`src/rtl/switch_pre_pkt_if.sv`:
```
// switch_pre_pkt_if: byte-stream ingress plus cell/descriptor FIFO write side of the packer.
// master = the packer (consumes the byte stream, drives the FIFO writes).
// slave  = the surrounding port logic / FIFOs (drives the byte stream, sinks the writes).
interface switch_pre_pkt_if #(
  parameter int CELL_BYTES = 16,
  parameter int PORT_W     = 4,
  parameter int LEN_W      = 11
);
  logic                      sof;
  logic                      dv;
  logic [7:0]                din;
  logic                      i_cell_bp;
  logic [CELL_BYTES*8-1:0]   i_cell_data_fifo_dout;
  logic                      i_cell_data_fifo_wr;
  logic [PORT_W+LEN_W:0]     i_cell_ptr_fifo_dout;
  logic                      i_cell_ptr_fifo_wr;

  modport master (
    input  sof, dv, din, i_cell_bp,
    output i_cell_data_fifo_dout, i_cell_data_fifo_wr,
    output i_cell_ptr_fifo_dout, i_cell_ptr_fifo_wr
  );

  modport slave (
    output sof, dv, din, i_cell_bp,
    input  i_cell_data_fifo_dout, i_cell_data_fifo_wr,
    input  i_cell_ptr_fifo_dout, i_cell_ptr_fifo_wr
  );
endinterface

```
`src/rtl/switch_pre_pkt.sv`:
```
// switch_pre_pkt: packs a sof/dv byte stream into CELL_BYTES-wide cells plus one {trunc, portmap, byte_len} descriptor per frame.
// Latency: a full cell strobes the cycle after its last byte; the descriptor (and any zero-padded tail cell) the cycle after dv falls.
// Backpressure: i_cell_bp is sampled only at sof; a frame starting under bp is dropped whole. Optional SWITCH_PRE_DROP_CNT_EN adds drop_cnt.
module switch_pre_pkt #(
  parameter int CELL_BYTES = 16,
  parameter int PORT_W     = 4,
  parameter int LEN_W      = 11,
  parameter int MAX_CELLS  = 96
) (
  input  logic             clk,
  input  logic             rst,
  switch_pre_pkt_if.master bus
`ifdef SWITCH_PRE_DROP_CNT_EN
  ,
  output logic [15:0]      drop_cnt
`endif
);
  localparam int CELL_W = CELL_BYTES * 8;
  localparam int LANE_W = $clog2(CELL_BYTES);
  localparam int CNT_W  = $clog2(MAX_CELLS + 1);
  localparam int DESC_W = 1 + PORT_W + LEN_W;
  localparam logic [LEN_W-1:0]  MAX_LEN   = LEN_W'(MAX_CELLS * CELL_BYTES);
  localparam logic [LANE_W-1:0] LAST_LANE = LANE_W'(CELL_BYTES - 1);
  localparam logic [CNT_W-1:0]  MAX_CNT   = CNT_W'(MAX_CELLS);

  typedef enum logic [1:0] {IDLE, FILL, DRAIN, DROP} state_t;
  state_t state, state_nxt;

  logic [CELL_W-1:0] stage, stage_nxt, stage_wr;
  logic [LANE_W-1:0] lane, lane_nxt;
  logic [LEN_W-1:0]  byte_cnt, byte_cnt_nxt;
  logic [CNT_W-1:0]  cell_cnt, cell_cnt_nxt;
  logic [PORT_W-1:0] portmap, portmap_nxt;
  logic [CELL_W-1:0] data_dout, data_dout_nxt;
  logic              data_wr, data_wr_nxt;
  logic [DESC_W-1:0] ptr_dout, ptr_dout_nxt;
  logic              ptr_wr, ptr_wr_nxt;
  logic              drop_evt;

  // Staging view with the incoming byte merged in; lane 0 starts a fresh zeroed cell so tails pad with zeros.
  always_comb begin
    stage_wr = (lane == '0) ? '0 : stage;
    stage_wr[(CELL_BYTES - 1 - int'(lane)) * 8 +: 8] = bus.din;
  end

  // Next-state and next-output logic for the frame FSM.
  always_comb begin
    state_nxt     = state;
    stage_nxt     = stage;
    lane_nxt      = lane;
    byte_cnt_nxt  = byte_cnt;
    cell_cnt_nxt  = cell_cnt;
    portmap_nxt   = portmap;
    data_dout_nxt = data_dout;
    data_wr_nxt   = 1'b0;
    ptr_dout_nxt  = ptr_dout;
    ptr_wr_nxt    = 1'b0;
    drop_evt      = 1'b0;
    case (state)
      IDLE: begin
        if (bus.sof && bus.dv) begin
          if (bus.i_cell_bp) begin
            state_nxt = DROP;
            drop_evt  = 1'b1;
          end else begin
            // lane is always 0 in IDLE, so stage_wr is {din, zeros}
            stage_nxt    = stage_wr;
            portmap_nxt  = bus.din[PORT_W-1:0];
            byte_cnt_nxt = LEN_W'(1);
            lane_nxt     = lane + 1'b1;
            cell_cnt_nxt = '0;
            state_nxt    = FILL;
          end
        end
      end
      FILL: begin
        if (bus.dv) begin
          stage_nxt    = stage_wr;
          byte_cnt_nxt = byte_cnt + 1'b1;
          lane_nxt     = lane + 1'b1;
          if (lane == LAST_LANE) begin
            data_wr_nxt   = 1'b1;
            data_dout_nxt = stage_wr;
            cell_cnt_nxt  = cell_cnt + 1'b1;
            if (cell_cnt + 1'b1 == MAX_CNT) state_nxt = DRAIN;
          end
        end else begin
          // partial tail cell goes out alongside the descriptor
          if (lane != '0) begin
            data_wr_nxt   = 1'b1;
            data_dout_nxt = stage;
          end
          ptr_wr_nxt   = 1'b1;
          ptr_dout_nxt = {1'b0, portmap, byte_cnt};
          lane_nxt     = '0;
          state_nxt    = IDLE;
        end
      end
      DRAIN: begin
        if (!bus.dv) begin
          ptr_wr_nxt   = 1'b1;
          ptr_dout_nxt = {1'b1, portmap, MAX_LEN};
          state_nxt    = IDLE;
        end
      end
      DROP: begin
        if (!bus.dv) state_nxt = IDLE;
      end
      default: state_nxt = IDLE;
    endcase
  end

  // FSM state register.
  always_ff @(posedge clk or posedge rst) begin
    if (rst) state <= IDLE;
    else     state <= state_nxt;
  end

  // Datapath and registered output strobes/buses.
  always_ff @(posedge clk or posedge rst) begin
    if (rst) begin
      stage     <= '0;
      lane      <= '0;
      byte_cnt  <= '0;
      cell_cnt  <= '0;
      portmap   <= '0;
      data_dout <= '0;
      data_wr   <= 1'b0;
      ptr_dout  <= '0;
      ptr_wr    <= 1'b0;
    end else begin
      stage     <= stage_nxt;
      lane      <= lane_nxt;
      byte_cnt  <= byte_cnt_nxt;
      cell_cnt  <= cell_cnt_nxt;
      portmap   <= portmap_nxt;
      data_dout <= data_dout_nxt;
      data_wr   <= data_wr_nxt;
      ptr_dout  <= ptr_dout_nxt;
      ptr_wr    <= ptr_wr_nxt;
    end
  end

  assign bus.i_cell_data_fifo_dout = data_dout;
  assign bus.i_cell_data_fifo_wr   = data_wr;
  assign bus.i_cell_ptr_fifo_dout  = ptr_dout;
  assign bus.i_cell_ptr_fifo_wr    = ptr_wr;

`ifdef SWITCH_PRE_DROP_CNT_EN
  logic [15:0] drop_q;

  // Saturating count of frames rejected at sof.
  always_ff @(posedge clk or posedge rst) begin
    if (rst)                               drop_q <= '0;
    else if (drop_evt && drop_q != 16'hFFFF) drop_q <= drop_q + 16'd1;
  end

  assign drop_cnt = drop_q;
`else
  logic unused_drop;
  assign unused_drop = drop_evt;
`endif
endmodule

```
`src/flat_wrapper.sv`:
```
// flat-port wrapper written by rule: the top's interface ports become plain ports
module switch_pre_pkt_flat 
#(
  parameter int CELL_BYTES = 16,
  parameter int PORT_W     = 4,
  parameter int LEN_W      = 11,
  parameter int MAX_CELLS  = 96
)
  (clk, rst, bus_sof, bus_dv, bus_din, bus_i_cell_bp, bus_i_cell_data_fifo_dout, bus_i_cell_data_fifo_wr, bus_i_cell_ptr_fifo_dout, bus_i_cell_ptr_fifo_wr);
  switch_pre_pkt_if #(.CELL_BYTES(CELL_BYTES), .PORT_W(PORT_W), .LEN_W(LEN_W)) bus_i ();
  input  logic clk;
  input  logic rst;
  input wire logic [$bits(bus_i.sof)-1:0] bus_sof;
  input wire logic [$bits(bus_i.dv)-1:0] bus_dv;
  input wire logic [$bits(bus_i.din)-1:0] bus_din;
  input wire logic [$bits(bus_i.i_cell_bp)-1:0] bus_i_cell_bp;
  output wire logic [$bits(bus_i.i_cell_data_fifo_dout)-1:0] bus_i_cell_data_fifo_dout;
  output wire logic [$bits(bus_i.i_cell_data_fifo_wr)-1:0] bus_i_cell_data_fifo_wr;
  output wire logic [$bits(bus_i.i_cell_ptr_fifo_dout)-1:0] bus_i_cell_ptr_fifo_dout;
  output wire logic [$bits(bus_i.i_cell_ptr_fifo_wr)-1:0] bus_i_cell_ptr_fifo_wr;
  assign bus_i.sof = bus_sof;
  assign bus_i.dv = bus_dv;
  assign bus_i.din = bus_din;
  assign bus_i.i_cell_bp = bus_i_cell_bp;
  assign bus_i_cell_data_fifo_dout = bus_i.i_cell_data_fifo_dout;
  assign bus_i_cell_data_fifo_wr = bus_i.i_cell_data_fifo_wr;
  assign bus_i_cell_ptr_fifo_dout = bus_i.i_cell_ptr_fifo_dout;
  assign bus_i_cell_ptr_fifo_wr = bus_i.i_cell_ptr_fifo_wr;
  switch_pre_pkt #(.CELL_BYTES(CELL_BYTES), .PORT_W(PORT_W), .LEN_W(LEN_W), .MAX_CELLS(MAX_CELLS)) u_core (.clk(clk), .rst(rst), .bus(bus_i));
endmodule
```
`config.mk`:
```
export PLATFORM = asap7
export DESIGN_NAME = switch_pre_pkt_flat
export DESIGN_NICKNAME = d
export VERILOG_FILES = /design/src/rtl/switch_pre_pkt_if.sv /design/src/rtl/switch_pre_pkt.sv /design/src/flat_wrapper.sv
export SDC_FILE = /design/constraint.sdc
export NUM_CORES = 1
export LEC_CHECK = 0
export ABC_CLOCK_PERIOD_IN_PS = 1400
export BUFFER_PORTS_ARGS = -buffer_cell BUFx4_ASAP7_75t_R
export CORE_MARGIN = 2
export CORE_UTILIZATION = 49
export CORNER = TC
export CTS_BUF_LIST = BUFx8_ASAP7_75t_R
export DETAILED_ROUTE_END_ITERATION = 7
export PLACE_DENSITY = 0.7
export RECOVER_POWER = 50
export SLEW_MARGIN = 20
export SYNTH_ARGS = -nofsm -noshare
export SYNTH_HDL_FRONTEND = slang
export SYNTH_SLANG_ARGS = --single-unit
export TNS_END_PERCENT = 1
```
`constraint.sdc`:
```
# times in ps, capacitances in fF
create_clock -name clk -period 1400 [get_ports clk]
set_clock_uncertainty 20 [all_clocks]
set_input_delay 280 -clock clk [delete_from_list [all_inputs] [get_ports clk]]
set_output_delay 280 -clock clk [all_outputs]
set_load 1 [all_outputs]
```
==> results by group, run 1 <==
STA
  • Final setup fails: 0
  • Slew @ Worst Pin: 639.4 ps
  • Period utilisation layout: 0.6558
  • WHS: 36.76 ps
  • Final Hold Vio Count: 0
  • Fmax: 1089 MHz
  • RSZ-0062 raised after global routing: no
  • Slew headroom: -0.9981
  • Setup_tns: 0 ps
  • Tmin final: 918.1 ps
  • Max-slew violations: 77

GRT
  • Total GRT Usage: 0.09690
  • Global-route wire length before repair: 8141 um
  • Via count of the first global-routing pass: 14370
  • Largest net degree at the start of global routing: 122
  • GRT overflow: 0

Setup path
  • CP startpoint kind: primary input
  • Crit-path max FO: ~100
  • Worst endpoint data arrival time: 957 ps
  • CP Class: in -> reg
  • Critical Path Sink Type: flop
  • CP required: 1439 ps

Routing
  • Via count: about 16000
  • Starting DRT DRC Count: between 600 and 700
  • M3 wire length: 2619 um
  • Router iterations before antenna repair: 4
  • Final wirelength: about 5300 um
  • DRC Markers: 0
  • Detail Route Antenna Nets: 0
  • Wire per inst: 2.538 um
  • WL M4: 706 um
  • M2 Routed Length: 1823 um
  • Vias per cell: 7.761

Pwr
  • Combinational Power Share: 0.394
  • Net Sw Power: 0.3412 mW
  • Switching portion of total power: 0.3421
  • Internal Power: ~0.66 mW
  • Power, Total: around 1 mW
  • Pwr/cell area: 3904 nW/um^2
  • P_leak: 176.7 nW
  • Maximum VDD drop: 1.609 mV
  • Seq pwr share: 0.410
  • Clock network power share: 0.196

Placement
  • Placed cell area: 246.3 um^2
  • GPL Wtd Cong: around 0.57
  • Port bufs: 158
  • DP Wirelength: 3338 um

Synth
  • Post-synthesis average cell area: 0.1458 um^2
  • Gate count after technology mapping: around 1500
  • Largest family of logic cells by synthesized area: compound AO/OA/AOI/OAI gates
  • Warnings from Yosys: 1
  • Synth Cell Area: 221.3 um^2
  • Post-synthesis xor/xnor area fraction: 0.005798
  • FF+latch count, synth: between 300 and 400
  • Simple-Gate Fraction of Synth Area: 0.1408
  • Compound-cell area share of the yosys netlist: 0.2386
  • Count of different cell masters after synthesis: 34
  • Register area share after synthesis: 0.5173
  • Share of the synthesized area in the top cell type: 0.5173
  • Cell taking the most area after synthesis: DFFASRHQNx1
  • Synth area leaders: DFFASRHQNx1 (52%), OA211x2 (5.7%), INVx1 (5.3%)
  • Post-synthesis adder-cell area fraction: 0

Outcome
  • Failing checks: max-capacitance violations, max-slew violations
  • Outcome: finished, violations left

Final layout
  • Finished Core Util: 0.5732
  • Ant diodes: 0
  • Share of cells above drive strength 1: 0.2403
  • Fillers: 2425
  • Final Instance Area: 255.5 um^2
  • Final-stage net count: between 1500 and 2000
  • Synth-to-Final Area Change: 15.47%
  • Storage element area: 114.5 um^2
  • Footprint of the multi-input gates: 85.23 um^2

Clock network
  • CTS Buffer Depth: 3
  • CTS hold repair buffers: 0
  • Clock latency on the worst-skew pair: between 80 and 90 ps
  • CTS Buf Count: 38
  • Post-CTS setup buffer count: 0
  • Clk sinks: 302
  • TritonCTS clock tree: built
  • Root buf cell: BUFx8
  • Clock slew at reported path FFs: 15 ps
  • Post_cts resized: 0
  • H-tree depth: 2

Worst hold path
  • Worst min path class: reg -> reg

Floorplan
  • Die area: 637.6 um^2
  • Core area: between 400 and 500 um^2
  • Initial Utilization: 0.4964
  • Die W: approximately 25 um
  • Die height: 25.25 um
  • Num rows: 78
  • I/O pins: 159

Run
  • Max-cap violation count: 1
==> final timing paths <==
| check | start | end | slack [ps] | cells past startpoint |
|---|---|---|---|---|
| hold reg to reg | u_core.stage[125]$_DFFE_PP0P_ | u_core.stage[125]$_DFFE_PP0P_ | 37 | 1 |
| setup / recovery | bus_dv | u_core.bus.i_cell_data_fifo_dout[95]$_DFFE_PP0P_ | 482 | 8 |
| hold / removal | u_core.stage[125]$_DFFE_PP0P_ | u_core.stage[125]$_DFFE_PP0P_ | 37 | 1 |
| min in group asynchronous | rst | u_core.bus.i_cell_data_fifo_dout[74]$_DFFE_PP0P_ | 352 | 2 |
| max in group asynchronous | rst | u_core.stage[10]$_DFFE_PP0P_ | 554 | 4 |
| setup reg to reg | u_core.lane[3]$_DFFE_PP0P_ | u_core.bus.i_cell_data_fifo_dout[95]$_DFFE_PP0P_ | 681 | 7 |
==> worst max-delay path: stages <==
cell,delay (ps)
BUFx2,103
INVx1,122
OR4x1,37
BUFx3,49
OA21x2,100
INVx4,97
OA211x2,93
AOI21x1,15
==> area by class of cell <==
type | count | area share
Clock inverter | 17 | 0.003138
Clock buffer | 43 | 0.02944
Tie cell | 302 | 0.05169
Sequential cell | 302 | 0.4480
Timing Repair Buffer | 171 | 0.07007
Tap cell | 156 | 0.01780
Multi-Input combinational cell | 827 | 0.3336
Inverter | 269 | 0.04627
==> stage by stage <==
stage	cells	worst slack (ps)
final	2087	481.9
after global routing	2087	465.4
after CTS	2082	580.9
after detailed placement	2022	494.4
after global placement	2022	503.6
after floorplan	1819	263.5
==> power by group through the flow <==
stage / clock network (mW) / registers (mW) / logic [mW]
global route: 0.207 / 0.414 / 0.415
CTS: 0.197 / 0.409 / 0.395
global placement: 0 / 0.413 / 0.389
detailed placement: 0 / 0.414 / 0.393
finish: 0.196 / 0.409 / 0.393
floorplan: 0 / 0.402 / 0.269
==> per-layer routing <==
metal	vias to the layer above	share of wire	GRT usage
M6	0	0	0
M2	9101	0.34	0.2316
M1	5636	-	-
M3	1307	0.49	0.1932
M7	-	0	0
M5	0	0.028	0.01862
M4	154	0.13	0.03176
==> kinds of logic after synthesis <==
group                  count (synthesis)
AND/OR/NAND/NOR                      350
flip-flops                           302
XOR/XNOR                               8
buffers and inverters                388
other                                  1
AO/OA/AOI/OAI                        469
==> layout by cell type (no fill, tap or decap) <==
cell type	count
BUFx6f	1
OA211x2	109
BUFx2	7
OAI22x1	8
BUFx8	43
TIEHIx1	302
NOR2x1	34
BUFx4	157
OR2x2	14
OR3x1	64
XOR2x2	6
OR4x1	9
AO31x2	2
XNOR2x2	2
INVx3	1
AO221x1	15
OR5x1	4
OAI21x1	20
INVx2	3
AND2x2	52
AND4x1	16
INVx4	1
AOI22x1	10
AO22x1	1
AO32x1	86
BUFx3	4
NAND2x1	123
AOI221x1	1
AOI211x1	2
BUFx24	2
AO21x1	84
AND5x1	2
AOI21x1	71
DFFASRHQNx1	302
AND3x1	32
OA21x2	60
INVx1	281
==> cell usage after synthesis <==
cell,instances
OAI21x1,20
OA211x2,109
BUFx3,7
INVx2,1
OAI22x1,8
NAND2x1,123
INVx4,1
OR4x1,9
AO31x2,2
DFFASRHQNx1,302
OA21x2,60
OR5x1,4
NOR2x1,34
AOI21x1,71
XNOR2x2,2
BUFx2,98
AO32x1,86
OR2x2,14
AND4x1,16
TIEHIx1,1
OR3x1,64
XOR2x2,6
AND3x1,32
AO221x1,15
AO21x1,84
BUFx4f,3
AOI211x1,2
AOI22x1,10
BUFx6f,11
AND2x2,52
AO22x1,1
AND5x1,2
INVx1,267
AOI221x1,1
==> sequential cells by signal, indices dropped and copies added (netlist names) <==
signal / count
u_core.bus.i_cell_data_fifo_dout: 128
u_core.stage: 128
u_core.bus.i_cell_ptr_fifo_dout: 16
u_core.byte_cnt: 11
u_core.cell_cnt: 7
u_core.lane: 4
u_core.portmap: 4
u_core.state: 2
u_core.bus.i_cell_data_fifo_wr: 1
u_core.bus.i_cell_ptr_fifo_wr: 1
No activity file was read; power rests on OpenSTA's default activity.
==> inputs of run 2 (changes only) <==
Settings changed: ABC_CLOCK_PERIOD_IN_PS 1400 to 810, PLACE_DENSITY 0.7 to 0.72.
Clock period 1400 ps to 810 ps, I/O delays scaled along.
==> run 2 against run 1 <==
The run ends with max-slew violations unresolved. Design area about the same. Via count down 0.62%. Non-clock buffer count down 2. Cell count down 0.29%. Sequential power up 72%. Critical endpoint is now u_core.bus.i_cell_data_fifo_dout[66]$_DFFE_PP0P_.
==> results by group, run 2 (synthesis results as in run 1) <==
Clock network
  • CTS Buf Count: 37
  • Clock latency on the worst-skew pair: between 80 and 90 ps
  • H-tree depth: 2
  • Root buf cell: BUFx8
  • Post_cts resized: 0
  • TritonCTS clock tree: built
  • Clock slew at reported path FFs: 15 ps
  • Post-CTS setup buffer count: 0
  • CTS Buffer Depth: 3
  • CTS hold repair buffers: 0
  • Clk sinks: around 300

GRT
  • GRT overflow: 0
  • Grt peak-use layer: M2
  • Global-route wire length before repair: roughly 8100 um
  • Routing usage on M2: 0.2330
  • M4 Track Usage GR: 0.02967
  • Largest net degree at the start of global routing: around 160
  • Via count of the first global-routing pass: 14060
  • GR Layer Usage M3: 0.1914
  • Total GRT Usage: 0.09625

Routing
  • Via count: 16100
  • Wire per inst: 2.541 um
  • Final wirelength: 5288 um
  • Vias per cell: approximately 7.7
  • DRC Markers: 0
  • Starting DRT DRC Count: just over 500
  • Router iterations before antenna repair: 4
  • Detail Route Antenna Nets: 0

STA
  • Final Hold Vio Count: 0
  • RSZ-0062 raised after global routing: no
  • Slew headroom: -0.3549
  • Max-slew violations: 170
  • Final setup fails: 0
  • Fmax: between 1500 and 2000 MHz
  • Period utilisation layout: 0.7937
  • Slew @ Worst Pin: about 430 ps
  • Setup_tns: 0 ps
  • Setup ws final: 167.1 ps
  • Tmin final: 642.9 ps

Floorplan
  • Die area: between 600 and 700 um^2
  • I/O pins: 159
  • Die height: 25.25 um
  • Num rows: 78
  • Core area: around 450 um^2
  • Die W: 25.25 um
  • Initial Utilization: 0.4964

Pwr
  • Pwr/cell area: 6812 nW/um^2
  • P_leak: 175.7 nW
  • Maximum VDD drop: 2.924 mV

Setup path
  • CP Class: in -> reg
  • Crit-path max FO: 151
  • Critical path destination: u_core.bus.i_cell_data_fifo_dout[66]$_DFFE_PP0P_
  • CP required: 865 ps
  • Worst r2r src: u_core.lane[3]$_DFFE_PP0P_
  • Worst Setup SP: bus_dv
  • CP startpoint kind: primary input
  • Worst endpoint data arrival time: 698 ps
  • Critical Path Sink Type: flop
  • Worst reg2reg setup slack: about 250 ps
  • Critical R2R Capture: u_core.bus.i_cell_data_fifo_dout[66]$_DFFE_PP0P_
  • Number of cells on the worst reg-to-reg path: 6

Placement
  • Port bufs: 158
  • DP Wirelength: 3377 um
  • Worst slack at placement: 198.8 ps
  • GPL Wtd Cong: 0.5667

Final layout
  • Synth-to-Final Area Change: 15.40%
  • Storage element area: roughly 110 um^2
  • Share of cells above drive strength 1: 0.2416
  • Commonest non-fill, non-tap cells in the layout: DFFASRHQNx1 (302), TIEHIx1 (302), INVx1 (274)
  • Fillers: 2375
  • Final-stage net count: 1921
  • Footprint of the multi-input gates: 85.23 um^2
  • Ant diodes: 0

Outcome
  • Outcome: finished, violations left
  • Failing checks: max-slew violations

Run
  • Max-cap violation count: 0

Worst hold path
  • Worst min path class: reg -> reg
==> run 2: cell type report <==
cell class / instances / area share
repair buffers: 169 / 0.06771
tie cells: 302 / 0.05172
flip-flops and latches: 302 / 0.4483
clock buffers: 48 / 0.03288
clock inverters: 8 / 0.001541
multi-input cells: 827 / 0.3338
inverters: 269 / 0.04630
well taps: 156 / 0.01781
==> run 2: worst min-delay path by stage <==
| stage | from | end | slack [ps] | depth (start not counted) |
|---|---|---|---|---|
| after CTS | u_core.stage[122]$_DFFE_PP0P_ | u_core.stage[122]$_DFFE_PP0P_ | 37 | 1 |
| after global routing | u_core.stage[120]$_DFFE_PP0P_ | u_core.stage[120]$_DFFE_PP0P_ | 38 | 1 |
| final | u_core.stage[126]$_DFFE_PP0P_ | u_core.stage[126]$_DFFE_PP0P_ | 37 | 1 |
| after floorplan | u_core.stage[121]$_DFFE_PP0P_ | u_core.stage[121]$_DFFE_PP0P_ | 35 | 1 |
| after detailed placement | u_core.bus.i_cell_ptr_fifo_dout[5]$_DFFE_PP0P_ | u_core.bus.i_cell_ptr_fifo_dout[5]$_DFFE_PP0P_ | 37 | 1 |
| after global placement | u_core.stage[122]$_DFFE_PP0P_ | u_core.stage[122]$_DFFE_PP0P_ | 37 | 1 |
==> run 2: power by group <==
| part | switching, mW | internal (mW) |
|---|---|---|
| Sequential | 0.107 | 0.598 |
| Combinational | 0.326 | 0.352 |
| Clock | 0.155 | 0.202 |
| Total | 0.588 | 1.15 |
==> run 2: critical path, stage by stage <==
cell     delay [ps]
BUFx2           115
INVx1           115
OR4x1            61
OA21x2           28
BUFx10           47
AO221x1          62
OA21x2           19
==> run 2: routing by layer <==
metal / vias to the layer above / routed length [um]
M1: 5627 / -
M6: 0 / 8
M7: - / 0
M2: 9009 / 1852
M4: 167 / 706
M3: 1293 / 2594
M5: 2 / 128
==> run 2: stage by stage <==
stage,instances,hold WS (ps),cell area (um^2),total power [mW],utilization
final,2081,37.40,255.4,1.740,0.5729
after floorplan,1819,34.77,234.5,1.156,-
after detailed placement,2023,37.24,246.7,1.396,0.5534
after global routing,2081,38.29,255.4,1.806,0.5729
after CTS,2079,37.10,255.5,1.748,0.5732
after global placement,2021,36.69,246.4,1.387,0.5528
==> inputs of run 3 (changes only) <==
Settings changed: ABC_CLOCK_PERIOD_IN_PS 810 to 520.
Clock period 810 ps to 520 ps, I/O delays scaled along.
==> run 3 against run 2 <==
Flip-flop and latch count is the same. Die area is the same. The run still ends with max-slew violations unresolved. Largest power group unchanged. Cell count grew 1.2%.
==> results by group, run 3 (synthesis results as in run 1) <==
Setup path
  • CP required: approximately 580 ps
  • Crit-path max FO: 66
  • CP startpoint kind: flop
  • Worst endpoint data arrival time: 550 ps
  • CP Class: reg -> reg
  • Critical Path Sink Type: flop

STA
  • Slew @ Worst Pin: 440.3 ps
  • Period utilisation layout: 0.9511
  • RSZ-0062 raised after global routing: no
  • Slew headroom: -0.3759
  • Fmax: 2022 MHz
  • Final Hold Vio Count: 0
  • Final setup fails: 0
  • Setup_tns: 0 ps
  • Setup ws final: 25.44 ps
  • Tmin final: slightly below 500 ps
  • Max-slew violations: 173

Placement
  • Port bufs: around 160
  • Placed cell area: 248.0 um^2
  • GPL Wtd Cong: about 0.56
  • Worst slack at placement: between 40 and 50 ps
  • DP Wirelength: 3441 um

Final layout
  • Final Instance Area: roughly 260 um^2
  • Synth-to-Final Area Change: 16.64%
  • Share of cells above drive strength 1: 0.2496
  • Fillers: 2302
  • Ant diodes: 0
  • Footprint of the multi-input gates: about 85 um^2
  • Commonest non-fill, non-tap cells in the layout: DFFASRHQNx1 (302), TIEHIx1 (302), INVx1 (278)
  • Final-stage net count: 1939
  • Storage element area: 114.5 um^2

Floorplan
  • Die height: 25.25 um
  • Die W: 25.25 um
  • Die area: 637.6 um^2
  • I/O pins: 159
  • Initial Utilization: 0.4964
  • Core area: approximately 450 um^2
  • Num rows: 78

Clock network
  • CTS Buffer Depth: 3
  • CTS Buf Count: 38
  • Clk sinks: 302
  • H-tree depth: 2
  • Post_cts resized: 0
  • Clock latency on the worst-skew pair: 84 ps
  • Root buf cell: BUFx8
  • TritonCTS clock tree: built
  • Clock slew at reported path FFs: about 15 ps

GRT
  • Global-route wire length before repair: around 8200 um
  • Via count of the first global-routing pass: ~14000
  • Total GRT Usage: 0.09704
  • Largest net degree at the start of global routing: 152
  • GRT overflow: 0

Routing
  • Starting DRT DRC Count: 584
  • Via count: 16280
  • DRC Markers: 0
  • Final wirelength: 5290 um
  • Router iterations before antenna repair: 8
  • Detail Route Antenna Nets: 0
  • Wire per inst: 2.511 um
  • Vias per cell: 7.727

Pwr
  • P_leak: 181.0 nW
  • Maximum VDD drop: 4.683 mV
  • Pwr/cell area: 10600 nW/um^2

Run
  • Max-cap violation count: 0

Outcome
  • Outcome: finished, violations left
  • Failing checks: max-slew violations

Worst hold path
  • Worst min path class: in -> async
-- run 3: cell types whose count changed in the layout (fill, tap and decap cells not counted), moves of 2 or more --
cell / delta
INVx1: +4
INVx2: +2
BUFx3: +15
BUFx24: +2
BUFx2: +2
BUFx6f: -2
-- run 3: report_power, final --
part	internal, mW	total [mW]	switching [mW]
registers	0.931	1.08	0.154
logic	0.555	1.08	0.523
clock network	0.324	0.572	0.248
total	1.81	2.73	0.925
-- run 3: cell type report --
cell class / instances / share of cell area
repair buffers: 186 / 0.07490
flip-flops and latches: 302 / 0.4435
well taps: 156 / 0.01762
clock buffers: 49 / 0.03321
tie cells: 302 / 0.05118
inverters: 269 / 0.04620
multi-input cells: 827 / 0.3302
clock inverters: 16 / 0.003163
-- run 3: path summary, 6_finish.rpt --
kind                            slack (ps)                     startpoint                                                to  cells after the start
worst min register to register          37  u_core.stage[120]$_DFFE_PP0P_                     u_core.stage[120]$_DFFE_PP0P_                      1
worst min-delay path                    16                            rst  u_core.bus.i_cell_data_fifo_dout[73]$_DFFE_PP0P_                      2
min in group clk                        37  u_core.stage[120]$_DFFE_PP0P_                     u_core.stage[120]$_DFFE_PP0P_                      1
max in group asynchronous              166                            rst                      u_core.stage[68]$_DFFE_PP0P_                      3
worst max register to register          25    u_core.state[0]$_DFFE_PP0P_  u_core.bus.i_cell_data_fifo_dout[69]$_DFFE_PP0P_                      7
worst max-delay path                    25    u_core.state[0]$_DFFE_PP0P_  u_core.bus.i_cell_data_fifo_dout[69]$_DFFE_PP0P_                      7
-- run 3: layer usage --
metal,vias to the layer above,track usage,wire length [um]
M7,-,0,0
M3,1378,0.1904,2571
M4,147,0.03140,738
M1,5671,-,-
M6,0,0,0
M2,9085,0.2373,1845
M5,0,0.01720,134
-- run 3: worst max-delay path, cell delays in order, from the launching register on --
cell and delay, ps:
DFFASRHQNx1 102, OR4x1 80, OA21x2 38, BUFx10 31, BUFx24 39, BUFx24 47, AO221x1 51, OA21x2 19
-- run 3: per-stage QoR --
step / utilization / std cells / hold WS, ps / total power, mW
after floorplan: - / 1819 / 34.77 / 1.799
after global placement: 0.5563 / 2038 / 36.57 / 2.164
after detailed placement: 0.5563 / 2038 / 37.13 / 2.180
after CTS: 0.5773 / 2103 / 19.82 / 2.746
after global routing: 0.5790 / 2107 / 16.98 / 2.841
final: 0.5790 / 2107 / 15.90 / 2.735
-- run 3: what timing repair did --
| action | 4_1_cts | 5_1_grt |
|---|---|---|
| endpoints found under the setup margin | 0 | 7 |
| setup buffers | 0 | 2 |
| hold buffers | 0 | 0 |
